### config.mk
export PLATFORM = asap7
export DESIGN_NAME = serial_pattern_tx
export DESIGN_NICKNAME = d
export VERILOG_FILES = /design/src/rtl/serial_pattern_tx.sv
export SDC_FILE = /design/constraint.sdc
export NUM_CORES = 1
export LEC_CHECK = 0
export BUFFER_PORTS_ARGS = -buffer_cell BUFx2_ASAP7_75t_R
export CAP_MARGIN = 5
export CORE_UTILIZATION = 50
export CORNER = BC
export DETAILED_ROUTE_END_ITERATION = 8
export PLACE_DENSITY = 0.78
export REMOVE_ABC_BUFFERS = 1
export SYNTH_ARGS = -nofsm -noshare
export SYNTH_HDL_FRONTEND = slang
export SYNTH_SLANG_ARGS = --single-unit
export TNS_END_PERCENT = 30
### constraint.sdc
# times in ps, capacitances in fF
create_clock -name clk -period 170 [get_ports clk]
set_clock_uncertainty 20 [all_clocks]
set_input_delay 0 -clock clk [delete_from_list [all_inputs] [get_ports clk]]
set_output_delay 0 -clock clk [all_outputs]
set_load 1 [all_outputs]
### src/rtl/serial_pattern_tx.sv
// serial_pattern_tx: parallel word in over valid/ready, MSB-first
// bitstream out with per-bit valid, sof/eof strobes and optional gap.
//
// Ports:
//   clk        - rising-edge clock
//   reset      - synchronous active-low reset
//   data_in    - parallel word, bit WIDTH-1 sent first
//   data_valid - data_in valid, held by source until accepted
//   data_ready - word can be accepted this cycle (combinational)
//   bitstream  - serial data, IDLE_LEVEL when no bit is sent
//   bit_valid  - bitstream carries a word/parity bit
//   sof, eof   - first / last bit of the word
//   busy       - not idle
//
// Build option: define SERIAL_TX_PARITY_EN to append an even-parity
// bit after bit 0 (eof then marks the parity bit).
module serial_pattern_tx #(
   parameter int unsigned WIDTH      = 8,
   parameter int unsigned GAP        = 1,
   parameter logic        IDLE_LEVEL = 1'b0
) (
   input  logic             clk,
   input  logic             reset,
   input  logic [WIDTH-1:0] data_in,
   input  logic             data_valid,
   output logic             data_ready,
   output logic             bitstream,
   output logic             bit_valid,
   output logic             sof,
   output logic             eof,
   output logic             busy
);

   localparam int unsigned CW = $clog2(WIDTH);
   localparam logic [CW-1:0] CNT_LD = CW'(WIDTH - 1);
   localparam logic [3:0] GAP_LD =
      (GAP > 0) ? 4'(GAP - 1) : 4'd0;

   typedef enum logic [1:0] {
      S_IDLE,
      S_SHIFT,
      S_GAP
`ifdef SERIAL_TX_PARITY_EN
      , S_PARITY
`endif
   } state_t;

   state_t           state_q;
   logic [WIDTH-1:0] shreg_q;
   logic [CW-1:0]    bitcnt_q;
   logic [3:0]       gapcnt_q;
   logic             bitstream_q;
   logic             bit_valid_q;
   logic             sof_q;
   logic             eof_q;
   logic             busy_q;
`ifdef SERIAL_TX_PARITY_EN
   logic             par_q;
`endif
   logic             accept;

   // Ready in IDLE, and also in the final bit cycle when
   // streaming back-to-back so the next MSB follows with no bubble.
   always_comb begin
      data_ready = 1'b0;
      if (reset) begin
         unique case (state_q)
            S_IDLE:   data_ready = 1'b1;
`ifdef SERIAL_TX_PARITY_EN
            S_PARITY: data_ready = (GAP == 0);
`else
            S_SHIFT:  data_ready = (GAP == 0) &&
                                   (bitcnt_q == '0);
`endif
            default:  data_ready = 1'b0;
         endcase
      end
   end

   assign accept = data_valid && data_ready;

   always_ff @(posedge clk) begin
      if (!reset) begin
         state_q     <= S_IDLE;
         shreg_q     <= '0;
         bitcnt_q    <= '0;
         gapcnt_q    <= '0;
         bitstream_q <= IDLE_LEVEL;
         bit_valid_q <= 1'b0;
         sof_q       <= 1'b0;
         eof_q       <= 1'b0;
         busy_q      <= 1'b0;
`ifdef SERIAL_TX_PARITY_EN
         par_q       <= 1'b0;
`endif
      end else if (accept) begin
         // MSB goes out now; the rest waits left-aligned.
         state_q     <= S_SHIFT;
         shreg_q     <= {data_in[WIDTH-2:0], 1'b0};
         bitcnt_q    <= CNT_LD;
         bitstream_q <= data_in[WIDTH-1];
         bit_valid_q <= 1'b1;
         sof_q       <= 1'b1;
         eof_q       <= 1'b0;
         busy_q      <= 1'b1;
`ifdef SERIAL_TX_PARITY_EN
         par_q       <= ^data_in;
`endif
      end else begin
         sof_q <= 1'b0;
         eof_q <= 1'b0;
         unique case (state_q)
            S_IDLE: begin
               bitstream_q <= IDLE_LEVEL;
               bit_valid_q <= 1'b0;
               busy_q      <= 1'b0;
            end
            S_SHIFT: begin
               if (bitcnt_q != '0) begin
                  bitstream_q <= shreg_q[WIDTH-1];
                  shreg_q     <= {shreg_q[WIDTH-2:0], 1'b0};
                  bitcnt_q    <= bitcnt_q - CW'(1);
                  bit_valid_q <= 1'b1;
`ifndef SERIAL_TX_PARITY_EN
                  eof_q       <= (bitcnt_q == CW'(1));
`endif
               end else begin
`ifdef SERIAL_TX_PARITY_EN
                  state_q     <= S_PARITY;
                  bitstream_q <= par_q;
                  bit_valid_q <= 1'b1;
                  eof_q       <= 1'b1;
`else
                  bitstream_q <= IDLE_LEVEL;
                  bit_valid_q <= 1'b0;
                  if (GAP > 0) begin
                     state_q  <= S_GAP;
                     gapcnt_q <= GAP_LD;
                     busy_q   <= 1'b1;
                  end else begin
                     state_q  <= S_IDLE;
                     busy_q   <= 1'b0;
                  end
`endif
               end
            end
`ifdef SERIAL_TX_PARITY_EN
            S_PARITY: begin
               bitstream_q <= IDLE_LEVEL;
               bit_valid_q <= 1'b0;
               if (GAP > 0) begin
                  state_q  <= S_GAP;
                  gapcnt_q <= GAP_LD;
                  busy_q   <= 1'b1;
               end else begin
                  state_q  <= S_IDLE;
                  busy_q   <= 1'b0;
               end
            end
`endif
            S_GAP: begin
               bitstream_q <= IDLE_LEVEL;
               bit_valid_q <= 1'b0;
               if (gapcnt_q == 4'd0) begin
                  state_q <= S_IDLE;
                  busy_q  <= 1'b0;
               end else begin
                  gapcnt_q <= gapcnt_q - 4'd1;
               end
            end
            default: begin
               state_q     <= S_IDLE;
               bitstream_q <= IDLE_LEVEL;
               bit_valid_q <= 1'b0;
               busy_q      <= 1'b0;
            end
         endcase
      end
   end

   assign bitstream = bitstream_q;
   assign bit_valid = bit_valid_q;
   assign sof       = sof_q;
   assign eof       = eof_q;
   assign busy      = busy_q;

endmodule
==> impl_table.tex, run 1 <==
\begin{tabular}{lr}
\hline
Metric & Value \\
\hline
\multicolumn{2}{l}{\textbf{Run status}} \\
Run status & finished with violations \\
Failing checks & setup timing \\
\multicolumn{2}{l}{\textbf{Logic synthesis}} \\
Yosys top cell area share & 41.3\% \\
Post-synthesis share of cell area spent on xor and xnor gates & 0\% \\
Total number of yosys warnings & 1 \\
Compound-Gate Fraction of Synth Area & 19.0\% \\
Adder-cell share of the synthesized area & 0\% \\
Cell types with the largest area share after synthesis & DFFHQNx1 (41\%), OA21x2 (7.6\%), AO32x1 (7.1\%), INVx1 (5.6\%), BUFx6f (4.9\%) \\
Mean cell area of the mapped netlist & $\sim$0.13 µm² \\
Cell Area, Synth & 14.8 µm² \\
Largest family of logic cells by synthesized area & simple AND/OR/NAND/NOR gates \\
Sequential element share of the synthesized area & 41.3\% \\
Cell type contributing the most total cell area after synthesis & DFFHQNx1 \\
Synth Register Bits & 21 \\
Post-Synthesis Cells & 116 \\
Post-synthesis simple-gate area fraction & about 27\% \\
Cell variety after synth & 23 \\
\multicolumn{2}{l}{\textbf{Route}} \\
TritonRoute pass-1 iters & 4 \\
Routed M2 length & 102 µm \\
Detailed-route wire length & 317 µm \\
M3 wire len & around 170 µm \\
Post-detailed-route via-to-cell ratio & 5.70 \\
Routed length on M4 & 27 µm \\
Initial detailed-routing violation count & 30 \\
Antenna viol nets, final & 0 \\
Number of vias after detailed routing & roughly 1300 \\
Top routing layer in use & M5 \\
Residual DRC count & 0 \\
Average wire length per cell after detail routing & 1.42 µm \\
\multicolumn{2}{l}{\textbf{Floorplanning}} \\
Height of the die & 7.44 µm \\
Starting density of the core & 53.5\% \\
Die ar. & 55.4 µm² \\
Row count & 19 \\
Horizontal die dimension & 7.44 µm \\
Core box area & 27.7 µm² \\
I/O pin cnt & 17 \\
\multicolumn{2}{l}{\textbf{Global route}} \\
Global-route wire length before repair & approximately 540 µm \\
Largest net degree at the start of global routing & 13 \\
Overall track demand over capacity in global routing & 7.40\% \\
Total congestion overflow after global routing & 0 \\
Vias in the first global route & around 1300 \\
\multicolumn{2}{l}{\textbf{Worst setup path}} \\
CP max-delay cell & DFFHQNx1 \\
CP Data Required Time & 187 ps \\
Worst Path Max Fanout & 6 \\
Arrival time worst endpoint & 190 ps \\
Worst setup path category & reg -> reg \\
Kind of end point of the critical path & flip-flop \\
Cell Chain, Critical Path & BUFx3 -> BUFx6f -> OR4x1 -> AND2x2 -> OA211x2 \\
Crit start category & flip-flop \\
Longest individual stage delay on the worst path & 41 ps \\
\multicolumn{2}{l}{\textbf{Clocking}} \\
TritonCTS clock tree & done \\
CTS sink count & 21 \\
Clock buffer count from CTS & 3 \\
Clock buffer depth & 2 \\
CTS root buffer & BUFx2 \\
Worst-Skew Late Latency & 35 ps \\
Clock-pin slew on the worst setup and hold paths & 27 ps \\
Number of H-tree levels & 1 \\
\multicolumn{2}{l}{\textbf{Cells and area}} \\
Most common cell after layout, fill and taps aside & BUFx2 \\
Commonest non-fill, non-tap cells in the layout & BUFx2 (53), DFFHQNx1 (20), INVx1 (19), BUFx3 (19), OA21x2 (11) \\
Total area of multi-input combinational cells & 6.85 µm² \\
Fraction of layout instances using a drive strength above 1 & 56.2\% \\
Number of diodes & 0 \\
Final layout net count & about 200 \\
Area Growth Syn to Fin & 43.7\% \\
Non-Filler Cell Area, Final & 21.3 µm² \\
Filler cells & between 100 and 150 \\
Total area of sequential cells & 6.14 µm² \\
Post-layout utilization of the core & 76.8\% \\
\multicolumn{2}{l}{\textbf{Hold path}} \\
Hold/Removal Path Class & in -> reg \\
\multicolumn{2}{l}{\textbf{STA}} \\
Post-route worst setup slack & -2.93 ps \\
Portion of the clock cycle consumed by the worst path in the final layout & 102\% \\
Number of max-slew violations in the final report & 0 \\
Worst hold slack & approximately 3.4 ps \\
Max-Slew Margin vs Limit & 89.3\% \\
Setup repair after global routing missed its margin & yes \\
Time the worst path needs with I/O delays and setup & 173 ps \\
Total negative slack for setup checks & -6.05 ps \\
F\_max & 5780 MHz \\
Slew at the pin closest to its max-slew limit & 34.3 ps \\
Setup violation total in the final timing report & 4 \\
Final Hold Violating Endpoints & 0 \\
\multicolumn{2}{l}{\textbf{Place}} \\
GP Congestion & roughly 0.49 \\
Worst slack after detailed placement & -10.5 ps \\
Number of buffers added on ports & 16 \\
Standard cell area after detailed placement & 18.1 µm² \\
HPWL after detailed placement & about 210 µm \\
\multicolumn{2}{l}{\textbf{Pwr}} \\
Reported leakage power & 14.4 nW \\
Power density over the cells & 20400 nW/µm² \\
Net switching component of the power & 0.111 mW \\
Int Power & 0.323 mW \\
Sequential fraction of design power & roughly 48\% \\
Max VDD drop & 0.0133 V \\
Power share of the clock group & 28.2\% \\
Switching part of the total & between 20\% and 30\% \\
Combinational share of power & 24.1\% \\
\multicolumn{2}{l}{\textbf{Job}} \\
Max Cap Viol & 0 \\
\hline
\end{tabular}
==> synthesized netlist by cell type <==
library cell,count
DFFHQNx1,21
INVx1,19
OA21x2,11
AO32x1,9
AND2x2,8
NOR2x1,7
NAND2x1,6
BUFx6f,5
AND3x1,4
OR3x1,4
AND4x1,3
AND5x1,3
AO21x1,2
NAND3x1,2
OA211x2,2
OAI21x1,2
OR4x1,2
AND3x4,1
BUFx2,1
BUFx3,1
INVx2,1
INVx4,1
OR2x2,1
==> final timing paths <==
kind / slack, ps / start / to / cells past startpoint
max: -3 / state_q[0] / gapcnt_q[2] / 5
min: 3 / data_in[6] / shreg_q[7] / 6
max reg2reg: -3 / state_q[0] / gapcnt_q[2] / 5
min reg2reg: 23 / gapcnt_q[3] / gapcnt_q[3] / 2
==> registers in the layout, indices dropped and copies added (netlist names) <==
name,count
shreg_q,7
gapcnt_q,4
eof,1
sof,1
bitcnt_q,3
bitstream,1
bit_valid,1
state_q,2
busy,1
==> timing repair <==
action | 4_1_cts | 5_1_grt
resized for setup | 7 | 0
endpoints found under the setup margin | 12 | 12
setup buffers | 1 | 0
pin swaps | 5 | 3
cloned | 0 | 0
hold buffers | 34 | 0
endpoints found under the hold margin | 19 | 0
==> layout make-up <==
class	instances	share of cell area (%)
multi-input cells	67	32.2
well taps	38	5.21
flip-flops and latches	21	28.8
inverters	21	4.66
repair buffers	72	27.0
clock buffers	4	2.12
==> per-layer routing <==
metal,vias up,global-route usage [%]
M6,0,0
M5,0,2.51
M1,533,-
M4,13,2.61
M2,656,13.1
M7,-,0
M3,69,17.3
==> critical path: cells and delay by family, from the launching register on <==
| family | cells | cell delay (ps) |
|---|---|---|
| flip-flops | 1 | 41 |
| AND/OR/NAND/NOR | 2 | 57 |
| AO/OA/AOI/OAI | 1 | 21 |
| buffers and inverters | 2 | 35 |
==> kinds of logic (layout without fill, tap and decap cells) <==
kind of cell	after synthesis	in the layout
compound gates	26	26
simple gates	41	41
flops	21	21
buf+inv	28	97
==> power groups by stage <==
stage / combinational, mW / clock, mW / sequential (mW)
2_1_floorplan: 0.0467 / 0 / 0.216
3_3_place_gp: 0.0827 / 0 / 0.214
3_5_place_dp: 0.0837 / 0 / 0.214
4_1_cts: 0.103 / 0.126 / 0.207
5_1_grt: 0.108 / 0.132 / 0.208
6_report: 0.105 / 0.122 / 0.207
==> metrics by stage <==
step           std cells  total power [mW]
2_1_floorplan        109             0.263
3_3_place_gp         184             0.297
3_5_place_dp         184             0.298
4_1_cts              223             0.436
5_1_grt              223             0.448
6_report             223             0.435
(Power assumes the default switching activity.)
==> run 2, diff against run 1 <==
BUFFER_PORTS_ARGS = default   (was -buffer_cell BUFx2_ASAP7_75t_R)
DONT_BUFFER_PORTS = 1   (was default)
PLACE_DENSITY = 0.73   (was 0.78)
==> run 2 against run 1 <==
The run ends with hold timing unresolved. Maximum frequency is 2.1% higher. Sequential power hardly changed. Critical path depth stayed put. Largest cell class unchanged. Power is 6.5% lower. Via count is 17% lower. Largest power group unchanged. Sequential cell count stayed put. Count of clock-buffer cells in the layout stayed put. Final area is 18% lower. Register-to-register slack better by 4 ps.
==> impl_table.tex, run 2 (same netlist as run 1, synthesis figures left out) <==
\begin{tabular}{lr}
\hline
Metric & Value \\
\hline
\multicolumn{2}{l}{\textbf{Floorplanning}} \\
Starting density of the core & 53.5\% (unchanged) \\
Height of the die & 7.44 µm (unchanged) \\
Die ar. & 55.4 µm² (unchanged) \\
Horizontal die dimension & 7.44 µm (unchanged) \\
I/O pin cnt & 17 (unchanged) \\
Core box area & 27.7 µm² (unchanged) \\
Row count & 19 (unchanged) \\
\multicolumn{2}{l}{\textbf{STA}} \\
Setup violation total in the final timing report & 0 (-4) \\
Number of max-slew violations in the final report & 0 (unchanged) \\
F\_max & 5900 MHz (+2.1\%) \\
Portion of the clock cycle consumed by the worst path in the final layout & 99.6\% (-2.1 points) \\
Slew at the pin closest to its max-slew limit & 30.1 ps (-4.19 ps) \\
Max-Slew Margin vs Limit & 90.6\% (+1.3 points) \\
Total negative slack for setup checks & 0 ps (+6.05 ps) \\
Worst hold slack & -56.7 ps (-60.1 ps) \\
Time the worst path needs with I/O delays and setup & 169 ps (-3.58 ps) \\
Final Hold Violating Endpoints & 21 (+21) \\
Setup repair after global routing missed its margin & yes \\
\multicolumn{2}{l}{\textbf{Job}} \\
Max Cap Viol & 0 (unchanged) \\
\multicolumn{2}{l}{\textbf{Route}} \\
Post-detailed-route via-to-cell ratio & 6.10 (+7.1\%) \\
Detailed-route wire length & 247 µm (-22\%) \\
Average wire length per cell after detail routing & 1.44 µm (+1.0\%) \\
Number of vias after detailed routing & 1050 (-17\%) \\
Residual DRC count & 0 (unchanged) \\
TritonRoute pass-1 iters & 3 (-1) \\
Antenna viol nets, final & 0 (unchanged) \\
Initial detailed-routing violation count & 11 (-63\%) \\
\multicolumn{2}{l}{\textbf{Clocking}} \\
Post-CTS setup buffer count & 0 (-1) \\
CTS sink count & 21 (unchanged) \\
Clock buffer count from CTS & 3 (unchanged) \\
CTS root buffer & BUFx2 \\
TritonCTS clock tree & done \\
Clock-pin slew on the worst setup and hold paths & 28 ps (about the same) \\
Hold bufs inserted after CTS & 4 (-88\%) \\
Clock buffer depth & 2 (unchanged) \\
Worst-Skew Late Latency & 36 ps (about the same) \\
Number of H-tree levels & 1 (unchanged) \\
\multicolumn{2}{l}{\textbf{Cells and area}} \\
Filler cells & 144 (+0.70\%) \\
Number of diodes & 0 (unchanged) \\
Total area of multi-input combinational cells & 6.95 µm² (+1.5\%) \\
Final layout net count & 146 (-26\%) \\
Reg with most FFs & shreg\_q \\
Fraction of layout instances using a drive strength above 1 & 39.6\% (-17 points) \\
Final standard cell count with taps included and fillers excluded & 172 (-23\%) \\
Total area of sequential cells & 6.14 µm² (unchanged) \\
Commonest non-fill, non-tap cells in the layout & DFFHQNx1 (20), INVx1 (19), BUFx3 (15) \\
Largest register FFs & 7 (unchanged) \\
Most common cell after layout, fill and taps aside & DFFHQNx1 \\
Registers with the most flip-flops & shreg\_q (7), gapcnt\_q (4), bitcnt\_q (3) \\
Area Growth Syn to Fin & 18.3\% \\
\multicolumn{2}{l}{\textbf{Global route}} \\
Global-route wire length before repair & 417 µm (-23\%) \\
Vias in the first global route & 1003 (-25\%) \\
Overall track demand over capacity in global routing & 5.62\% (-1.8 points) \\
Total congestion overflow after global routing & 0 (unchanged) \\
Largest net degree at the start of global routing & 21 (+8) \\
\multicolumn{2}{l}{\textbf{Hold path}} \\
Min-delay src & reset \\
Cells on Worst Hold Path & 1 (-5) \\
Hold-critical path endpoint & shreg\_q[1] \\
Hold/Removal Path Class & in -> reg \\
\multicolumn{2}{l}{\textbf{Worst setup path}} \\
R2R Setup Slk & 0.6 ps (+4 ps) \\
CP Data Required Time & 185 ps (-2 ps) \\
Worst r2r dst & gapcnt\_q[2] \\
R2R depth & 5 (unchanged) \\
Kind of end point of the critical path & flip-flop \\
Beginning of the worst register-to-register path & bitcnt\_q[1] \\
Crit start category & flip-flop \\
Worst Path Max Fanout & 5 (-1) \\
Worst setup path category & reg -> reg \\
Arrival time worst endpoint & 184 ps (-5 ps) \\
\multicolumn{2}{l}{\textbf{Run status}} \\
Run status & finished with violations \\
Failing checks & hold timing \\
\multicolumn{2}{l}{\textbf{Pwr}} \\
Power Total & 0.406 mW (-6.5\%) \\
Reported leakage power & 11.6 nW (-20\%) \\
Max VDD drop & 0.0127 V (-4.1\%) \\
Power density over the cells & 23200 nW/µm² (+14\%) \\
\multicolumn{2}{l}{\textbf{Place}} \\
Placed instance count & 164 (-11\%) \\
Number of buffers added on ports & 0 (-16) \\
GP Congestion & 0.506 (+3.5\%) \\
HPWL after detailed placement & 188 µm (-11\%) \\
\hline
\end{tabular}
-- run 2: cell types whose count changed in the layout (fill, tap and decap cells not counted), sizes merged --
| cell | previous run | this run |
|---|---|---|
| BUF | 76 | 25 |
-- run 2: final cells by class --
type	instances	area share [%]
Timing Repair Buffer	21	10.8
Sequential cell	21	35.0
Inverter	21	5.57
Multi-Input combinational cell	67	39.7
Tap cell	38	6.32
Clock buffer	4	2.58
-- run 2: where the power goes --
| group | leakage [nW] | internal (mW) | switching (mW) | total, mW |
|---|---|---|---|---|
| clock | 0.359 | 0.0638 | 0.0593 | 0.123 |
| sequential | 3.47 | 0.199 | 0.00802 | 0.207 |
| combinational | 7.79 | 0.0414 | 0.0345 | 0.0760 |
-- run 2: worst max path at each step --
stage | startpoint | to | slack (ps) | cells after the start
2_1_floorplan | state_q[0] | shreg_q[7] | -17 | 4
3_3_place_gp | state_q[1] | gapcnt_q[2] | -5 | 4
3_5_place_dp | state_q[1] | gapcnt_q[2] | -6 | 4
4_1_cts | bitcnt_q[1] | gapcnt_q[2] | 0.05 | 5
5_1_grt | state_q[1] | shreg_q[3] | -5 | 5
6_report | bitcnt_q[1] | gapcnt_q[2] | 0.6 | 5
-- run 2: repair_timing --
item                                    4_1_cts  5_1_grt
pin swaps                                     0        4
resized for setup                             2        1
endpoints found under the setup margin        6       11
endpoints found under the hold margin        21       21
-- run 2: worst max-delay path, stage by stage, from the launching register on --
cell      delay, ps
DFFHQNx1         45
BUFx3            18
NAND2x1           8
OR4x1            36
AND2x2           19
OA211x2          21
-- run 2: metal layers --
metal	part of all wire, %	track usage (%)	vias up	routed length (µm)
M7	0	0	-	0
M6	0	0	0	0
M5	2.8	1.92	0	7
M4	9.3	2.61	15	23
M3	49	11.6	61	121
M2	38	11.3	543	94
M1	-	-	431	-
-- run 2: metrics by stage --
step | utilization (%) | setup slack (ps) | area, µm²
after floorplan | - | -16.9 | 13.9
after global placement | 60.1 | -4.95 | 16.6
after detailed placement | 60.1 | -6.43 | 16.6
after CTS | 62.8 | 0.0508 | 17.4
after global routing | 63.3 | -4.61 | 17.5
final | 63.3 | 0.643 | 17.5
